**config.mk**
```make
export PLATFORM = ihp-sg13g2
export DESIGN_NAME = elastic_pipeline_sv
export DESIGN_NICKNAME = d
export VERILOG_FILES = /design/src/rtl/elastic_pipeline_sv.sv
export SDC_FILE = /design/constraint.sdc
export NUM_CORES = 1
export LEC_CHECK = 0
export ABC_AREA = 1
export BUFFER_PORTS_ARGS = -buffer_cell sg13g2_buf_2
export CAP_MARGIN = 20
export CORE_ASPECT_RATIO = 1.75
export CORE_MARGIN = 22
export CORE_UTILIZATION = 40
export DETAILED_ROUTE_END_ITERATION = 8
export HOLD_SLACK_MARGIN = 0.12
export PLACE_DENSITY = 0.61
export SKIP_LAST_GASP = 1
export SLEW_MARGIN = 20
export SYNTH_ARGS = -nofsm -noshare
export SYNTH_HDL_FRONTEND = slang
export SYNTH_SLANG_ARGS = --single-unit
```
**constraint.sdc**
```tcl
create_clock -name Clock -period 2.5 [get_ports Clock]
set_clock_uncertainty 0.2 [all_clocks]
set_input_delay 0.125 -clock Clock [delete_from_list [all_inputs] [get_ports Clock]]
set_output_delay 0.125 -clock Clock [all_outputs]
set_load 0.02 [all_outputs]
```
**src/rtl/elastic_pipeline_sv.sv**
```systemverilog
// elastic_pipeline_sv
//   Valid/ready pipeline built from STAGES register slices. Each slice is a
//   2-entry skid buffer (main register M plus skid register S). Every ready
//   is decoded from state flops, so no combinational ready path crosses a
//   slice. The pipeline holds at most 2*STAGES words, keeps strict FIFO order
//   and sustains one word per cycle while Out_ready stays high.
//
// Parameters
//   WORD_LENGTH  payload width (>0)
//   STAGES       number of skid-buffer slices (>=1)
//   COUNT_WIDTH  width of Count, derived from STAGES (not overridable)
//
// Ports
//   Clock      in   rising-edge system clock
//   Reset      in   asynchronous reset, active low
//   In_valid   in   upstream word valid
//   In_ready   out  slice 0 can accept (held low while Reset is asserted)
//   In_data    in   upstream payload
//   Out_valid  out  last slice holds a word
//   Out_ready  in   downstream accepts
//   Out_data   out  main register of the last slice (holds when Out_valid=0)
//   Count      out  words held across all slices, 0..2*STAGES
//   Flush      in   synchronous active-high flush; present only when
//                   ELASTIC_PIPELINE_FLUSH_EN is defined
module elastic_pipeline_sv #(
  parameter int WORD_LENGTH = 8,
  parameter int STAGES      = 2,
  localparam int COUNT_WIDTH = $clog2(2 * STAGES + 1)
) (
  input  logic                   Clock,
  input  logic                   Reset,
  input  logic                   In_valid,
  output logic                   In_ready,
  input  logic [WORD_LENGTH-1:0] In_data,
  output logic                   Out_valid,
  input  logic                   Out_ready,
  output logic [WORD_LENGTH-1:0] Out_data,
  output logic [COUNT_WIDTH-1:0] Count
`ifdef ELASTIC_PIPELINE_FLUSH_EN
  ,
  input  logic                   Flush
`endif
);

  if (WORD_LENGTH <= 0) begin : g_bad_word_length
    $error("elastic_pipeline_sv: WORD_LENGTH must be > 0");
  end
  if (STAGES < 1) begin : g_bad_stages
    $error("elastic_pipeline_sv: STAGES must be >= 1");
  end

  // Encoding equals the number of words held, so Count is a plain sum.
  typedef enum logic [1:0] {
    EMPTY = 2'd0,
    BUSY  = 2'd1,
    FULL  = 2'd2
  } state_t;

  state_t                 state [STAGES];
  logic [WORD_LENGTH-1:0] m     [STAGES];
  logic [WORD_LENGTH-1:0] s     [STAGES];
  logic [WORD_LENGTH-1:0] up_d  [STAGES];
  logic [STAGES-1:0]      up_v;
  logic [STAGES-1:0]      dn_r;
  logic [STAGES-1:0]      in_fire;
  logic [STAGES-1:0]      out_fire;
  logic                   armed;
  logic [COUNT_WIDTH-1:0] occ;

  // Neighbour signals are taken straight from the neighbour's state flops
  // rather than from each other, which keeps every ready path one flop deep.
  always_comb begin
    up_v[0] = In_valid & armed;
    up_d[0] = In_data;
    for (int unsigned k = 1; k < STAGES; k++) begin
      up_v[k] = (state[k-1] != EMPTY);
      up_d[k] = m[k-1];
    end
    dn_r[STAGES-1] = Out_ready;
    for (int unsigned k = 0; k + 1 < STAGES; k++) begin
      dn_r[k] = (state[k+1] != FULL);
    end
    for (int unsigned k = 0; k < STAGES; k++) begin
      in_fire[k]  = up_v[k] & (state[k] != FULL);
      out_fire[k] = (state[k] != EMPTY) & dn_r[k];
    end
  end

  always_comb begin
    occ = '0;
    for (int unsigned k = 0; k < STAGES; k++) begin
      occ = occ + COUNT_WIDTH'(state[k]);
    end
  end

  // armed keeps In_ready low during reset and for the edge that releases it.
  always_ff @(posedge Clock or negedge Reset) begin
    if (!Reset) begin
      armed <= 1'b0;
      for (int unsigned k = 0; k < STAGES; k++) begin
        state[k] <= EMPTY;
        m[k]     <= '0;
        s[k]     <= '0;
      end
    end else begin
      armed <= 1'b1;
`ifdef ELASTIC_PIPELINE_FLUSH_EN
      if (Flush) begin
        for (int unsigned k = 0; k < STAGES; k++) begin
          state[k] <= EMPTY;
        end
      end else
`endif
      begin
        for (int unsigned k = 0; k < STAGES; k++) begin
          case (state[k])
            EMPTY: begin
              if (in_fire[k]) begin
                state[k] <= BUSY;
                m[k]     <= up_d[k];
              end
            end
            BUSY: begin
              if (in_fire[k] && out_fire[k]) begin
                m[k] <= up_d[k];
              end else if (in_fire[k]) begin
                state[k] <= FULL;
                s[k]     <= up_d[k];
              end else if (out_fire[k]) begin
                state[k] <= EMPTY;
              end
            end
            FULL: begin
              if (out_fire[k]) begin
                state[k] <= BUSY;
                m[k]     <= s[k];
              end
            end
            default: state[k] <= state[k];
          endcase
        end
      end
    end
  end

  assign In_ready  = armed & (state[0] != FULL);
  assign Out_valid = (state[STAGES-1] != EMPTY);
  assign Out_data  = m[STAGES-1];
  assign Count     = occ;

endmodule

```
==> impl_metrics.py, run 1 <==
metrics = {
    "placed_design": {
        "gp_congestion": 0.474,
        "port_buffers": 24,
        "dp_hpwl_mm": 3.90,
    },
    "die": {
        "dieArea_um2": 18300,
        "ios": 25,
        "die_height_um": 163,
        "start_util_pct": 41.0,
        "rows": 31,
        "taps": 0,
        "dieWidth_um": 112,
        "coreArea_um2": 7930,
    },
    "cells_and_area": {
        "final_nets": 309,
        "drive_above_1_share_pct": 13.4,
        "n_antenna_cell": 0,
        "flow.area_growth_from_synthesis_pct": 33.9,
    },
    "timing": {
        "rsz0062_at_grt": "no",
        "setup_viol": 0,
        "drv_fanout": 0,
        "worstMarginPinSlew_ps": 240,
        "slew_headroom_pct": 90.4,
        "maxSlewViolCount": 0,
        "period_share_pct": 77.9,
        "fmax_mhz": 514,
        "finalSetupTns_ps": 0,
        "post-route-min-period_ps": 1950,
        "finalHoldViolations": 0,
    },
    "run_status": {
        "status": "completed",
    },
    "drt": {
        "drc": 0,
        "dr.pass1.iters": 4,
        "drt-total-wl_mm": 5.36,
        "dr_total_vias": 1511,
        "viasPerCell": 5.07,
        "routedWlPerCell_um": 18.0,
        "drt-initial-drc-count": 52,
        "ant_nets": 0,
    },
    "worst_hold_path": {
        "hp-class": "reg2reg",
    },
    "synth": {
        "synth_warnings": 1,
        "synth_top_area_share_pct": 55.8,
        "syn_area_um2": 3250,
        "yosysSeqAreaShare_pct": 55.8,
        "yosysTopAreaCell": "dfrbpq_1",
        "yosys.cell_types.count": 21,
        "synth_seq_cells": 37,
        "synth.net_count": 227,
        "synthCells": 215,
        "synth_area_leaders": "dfrbpq_1 (56%), nand2_1 (13%), o21ai_1 (10%)",
        "synth_area_per_cell_um2": 15.1,
    },
    "cts": {
        "worstSkewPairLatency_ps": 220,
        "clock-sinks": 37,
        "postCtsResizedCells": 0,
        "clk_pin_slew_ps": 40,
        "clockRootBuffer": "buf_4",
        "clock_path_buffers": 2,
        "cts_buffers": 9,
        "htreeDepth": 3,
        "cts_tree": "done",
    },
    "critical_path": {
        "cpPeakStageDelay_ps": 390,
        "worst_setup_path_end_kind": "register",
        "path_max_fanout": 7,
        "startpoint_type": "register",
        "crit_required_ps": 2410,
        "path_cells": "inv_4, nand2_2, nand3_1, nor2b_2, nand2_1, dlygate4sd3_1, o21ai_1, dlygate4sd3_1",
        "arrival_ps": 1850,
        "slowest_stage": "dlygate4sd3_1",
        "path_common_cell": "dlygate4sd3_1",
        "path_class": "reg2reg",
    },
    "global_routing": {
        "grt_start_max_net_pins": 9,
        "overflow": 0,
        "grt_use_metal2_pct": 13.6,
        "top_usage_layer": "Metal2",
        "grtUsagemetal3_pct": 5.69,
        "grt_pass1_wl_mm": 8.91,
        "track_usage_pct": 4.56,
        "grt_pass1_vias": 1540,
        "antenna_found_initial": 0,
        "grtUsagemetal4_pct": 0,
    },
    "power": {
        "p_leak_nw": 249,
        "p_total_w": 0.00252,
        "power_density_nw_per_um2": 581,
        "vdd_ir_drop_max_uv": 5560,
    },
    "flow_run": {
        "drv_cap": 0,
    },
}
## sequential cells by signal, summed over array words and instances (netlist names)
| register | cells |
|---|---|
| s | 16 |
| Out_data | 8 |
| m | 8 |
| state | 4 |
| armed | 1 |
## synthesized netlist by cell type
master / count
a21oi_2: 2
inv_4: 1
nand2b_1: 2
buf_1: 11
nand3b_1: 1
xor2_1: 2
nand2_2: 3
nor2b_2: 1
or2_1: 1
a21oi_1: 9
nand3_1: 9
tiehi: 1
inv_1: 22
xnor2_1: 2
dfrbpq_1: 37
o21ai_1: 37
nor2b_1: 1
nand2_1: 56
buf_2: 3
nor2_1: 13
and2_1: 1
## per-layer routing
metal / up-vias / part of all wire (%) / wire (um)
Metal5: - / 0 / 0
Metal4: 0 / 1.3 / 71
Metal3: 10 / 36 / 1930
Metal2: 632 / 63 / 3350
Metal1: 869 / - / -
## final timing paths
kind,from,endpoint,slack [ps],depth (start not counted)
worst min register to register,s[5],s[5],110,2
worst max-delay path,state[2],s[10],550,8
min in group asynchronous,Reset,s[14],260,2
worst min-delay path,s[5],s[5],110,2
worst max register to register,state[2],s[10],550,8
max in group asynchronous,Reset,Out_data[3],1360,4
## critical path, delay by kind of cell (launching register included)
| kind | cells | cell delay, ps |
|---|---|---|
| buffers and inverters | 3 | 820 |
| AND/OR/NAND/NOR | 4 | 510 |
| flip-flops | 1 | 250 |
| AO/OA/AOI/OAI | 1 | 40 |
## what timing repair did
item	CTS	global route
setup buffers	0	0
endpoints found under the hold margin	40	0
hold buffers	44	0
## stage by stage
step                      cells  utilization (%)  setup slack [ps]  cell area (um2)  hold WS (ps)
after global placement      242             43.9               955             3480          76.2
after floorplan             215                -              1250             3250          22.0
after detailed placement    242             43.9               939             3480          79.5
final                       298             54.8               554             4350           114
after global routing        298             54.8               391             4350           135
after CTS                   298             54.8               555             4350           120
## layout make-up
cell class                 instances  area, um2
fill                             473       3580
multi-input combinational        140       1190
clock inverter                     3       16.3
inverter                          23        131
sequential                        37       1810
timing repair buffer              85       1060
tie                                1       7.26
clock buffer                       9        131
## cells in the final DEF, fill, tap and decap left out, types with 9 or more instances in the layout
cell type      Yosys  final
a21oi_1            9      9
buf_1             11     17
buf_2              3     24
buf_4              0      9
dfrbpq_1          37     37
dlygate4sd3_1      0     44
inv_1             22     25
nand2_1           56     56
nand3_1            9      9
nor2_1            13     13
o21ai_1           37     37
## where the power goes
| part | internal, W | switching (W) | total, W |
|---|---|---|---|
| registers | 0.00118 | 0.0000789 | 0.00126 |
| clock network | 0.000135 | 0.000128 | 0.000264 |
| logic | 0.000535 | 0.000465 | 0.00100 |
## cells by family after synthesis
kind of cell,Yosys count,synth area share [%]
simple gates,88,21.1
buf+inv,37,7.32
xor+xnor,4,1.79
flops,37,55.8
compound gates,48,13.7
other cells,1,0.223
Note: power is estimated with default switching activity, not from simulation.
==> run 2, diff against run 1 <==
- ABC_AREA: 1 -> 0
- clock period: 2.5 -> 1.9 ns (I/O delays scaled with it)
==> impl_metrics.py, run 2 <==
metrics = {
    "run_status": {
        "status": "completed",
    },
    "synth": {
        "synth_ff_type": "dfrbpq_1",
        "yosys.area_share.simple_pct": 6.40,
        "yosysTopAreaCell": "dfrbpq_1",
        "yosys.cell_types.count": 24,
        "synth_area_per_cell_um2": 22.8,
        "synth.most_common_cell": "mux2_1",
        "synth_comb_area_leader": "multiplexers",
        "synth_seq_cells": 37,
        "synth.net_count": 155,
        "synth.area.mux_share_pct": 26.7,
        "synth_top_area_share_pct": 55.6,
        "synthCells": 143,
        "synth_compound_area_share_pct": 3.28,
        "synth_commonest_cells": "mux2_1 (48), dfrbpq_1 (37), buf_1 (13), nand2_1 (7), nor2_1 (5)",
        "synth_area_leaders": "dfrbpq_1 (56%), mux2_1 (27%), buf_1 (2.9%)",
        "yosysSeqAreaShare_pct": 55.6,
        "synth_xor_area_share_pct": 1.34,
        "syn_area_um2": 3260,
        "synth_warnings": 1,
    },
    "die": {
        "ios": 25,
        "dieWidth_um": 112,
        "start_util_pct": 40.8,
        "taps": 0,
        "coreArea_um2": 7990,
        "die_height_um": 163,
        "dieArea_um2": 18300,
        "rows": 31,
    },
    "cells_and_area": {
        "final_cell_mix": "mux2_1 (48), dfrbpq_1 (37), buf_2 (24)",
        "largest_register": "s",
        "layout.cells.most_common": "mux2_1",
        "largest_register_ffs": 16,
        "drive_above_1_share_pct": 18.7,
        "instances_no_fill": 193,
        "final_nets": 204,
        "flow.area_growth_from_synthesis_pct": 17.2,
        "n_antenna_cell": 0,
    },
    "power": {
        "power_density_nw_per_um2": 375,
        "p_leak_nw": 284,
        "switchingPower_w": 0.000191,
        "seqPwrFrac_pct": 72.5,
        "internal_power_w": 0.00124,
        "vdd_ir_drop_max_uv": 2260,
        "p_comb_share_pct": 3.1,
        "switching_share_pct": 13.3,
        "p_clk_share_pct": 24.4,
    },
    "drt": {
        "ant_nets": 0,
        "dr.pass1.iters": 4,
        "drc": 0,
        "routedWlPerCell_um": 25.3,
        "dr_total_vias": 1130,
        "viasPerCell": 5.85,
        "drt-initial-drc-count": 46,
        "drt-total-wl_mm": 4.88,
    },
    "global_routing": {
        "track_usage_pct": 4.23,
        "grt_pass1_vias": 1225,
        "overflow": 0,
        "grt_pass1_wl_mm": 8.04,
        "grt_start_max_net_pins": 9,
        "antenna_found_initial": 0,
    },
    "timing": {
        "finalHoldViolations": 0,
        "maxSlewViolCount": 0,
        "setup_viol": 0,
        "worstMarginPinSlew_ps": 452,
        "rsz0062_at_grt": "no",
        "finalSetupTns_ps": 0,
        "drv_fanout": 0,
        "post-route-min-period_ps": 1780,
        "slew_headroom_pct": 82.0,
        "period_share_pct": 93.7,
        "fmax_mhz": 562,
    },
    "cts": {
        "cts_hold_buf": 19,
        "cts_tree": "done",
        "cts_buffers": 9,
        "htreeDepth": 3,
        "clk_pin_slew_ps": 40,
        "postCtsResizedCells": 0,
        "postCtsSetupBuffers": 0,
        "worstSkewPairLatency_ps": 220,
        "clock_path_buffers": 2,
        "clockRootBuffer": "buf_4",
        "clock-sinks": 37,
    },
    "critical_path": {
        "regToRegEndpoint": "s[12]",
        "ff2ff_setup_slack_ps": 120,
        "slowest_stage": "dlygate4sd3_1",
        "crit_required_ps": 1800,
        "worst_setup_path_end_kind": "register",
        "worstReg2RegStart": "state[1]",
        "path_max_fanout": 8,
        "cpPeakStageDelay_ps": 380,
        "reg2reg_depth": 5,
        "critPathBufInv": 1,
        "startpoint_type": "register",
        "arrival_ps": 1680,
        "crit_family": "simple AND/OR/NAND/NOR gates",
        "path_class": "reg2reg",
        "path_cells": "nor2b_2, nand4_1, nor2_2, mux2_1, dlygate4sd3_1",
        "crit_start": "state[1]",
    },
    "worst_hold_path": {
        "holdCritStartpoint": "Out_data[2]",
        "hp-class": "reg2reg",
        "holdPathStages": 1,
        "whs_endpoint": "Out_data[2]",
    },
    "placed_design": {
        "dp_hpwl_mm": 3.76,
        "port_buffers": 24,
        "gp_congestion": 0.489,
        "placedCellCount": 162,
    },
    "flow_run": {
        "drv_cap": 0,
    },
}
run 2: worst max path at each step:
| stage | slack, ps | cells past startpoint | to |
|---|---|---|---|
| after floorplan | 550 | 5 | s[10] |
| after global placement | 450 | 4 | s[1] |
| after detailed placement | 420 | 4 | s[4] |
| after CTS | 110 | 5 | s[12] |
| after global routing | 20 | 5 | s[12] |
| final | 120 | 5 | s[12] |
run 2: stage by stage:
stage	utilization, %	hold WS, ps	worst slack, ps	instance area (um2)	total power, W
6_report	47.8	119	120	3820	0.00143
5_1_grt	47.8	132	19.0	3820	0.00148
4_1_cts	47.8	122	112	3820	0.00145
3_5_place_dp	42.1	70.4	422	3360	0.00108
3_3_place_gp	42.1	69.4	448	3360	0.00108
2_1_floorplan	-	-23.8	550	3260	0.00106
run 2: final cells by class:
class,instances,area [um2]
tie cells,1,7.26
clock inverters,3,16.3
repair buffers,54,608
clock buffers,9,131
flip-flops and latches,37,1810
fillers,457,4170
multi-input cells,86,1230
inverters,3,16.3
run 2: power groups by stage:
stage | clock network (W) | registers (W) | logic (W)
2_1_floorplan | 0 | 0.00105 | 0.00000776
3_3_place_gp | 0 | 0.00105 | 0.0000301
3_5_place_dp | 0 | 0.00105 | 0.0000315
4_1_cts | 0.000363 | 0.00104 | 0.0000453
5_1_grt | 0.000395 | 0.00104 | 0.0000491
6_report | 0.000349 | 0.00104 | 0.0000446
run 2: cells by family after synthesis:
kind of cell / Yosys count
muxes: 48
DFF: 37
and+or+nand+nor: 24
AOI/OAI and AO/OA: 11
buffers and inverters: 19
xor gates and xnor gates: 3
other: 1
run 2: layer usage:
metal	GRT usage (%)	up-vias	share of wire (%)	wire, um
Metal1	-	617	-	-
Metal2	12.1	497	61	2990
Metal3	5.69	16	38	1840
Metal4	0	0	1.2	60
Metal5	0	-	0	0
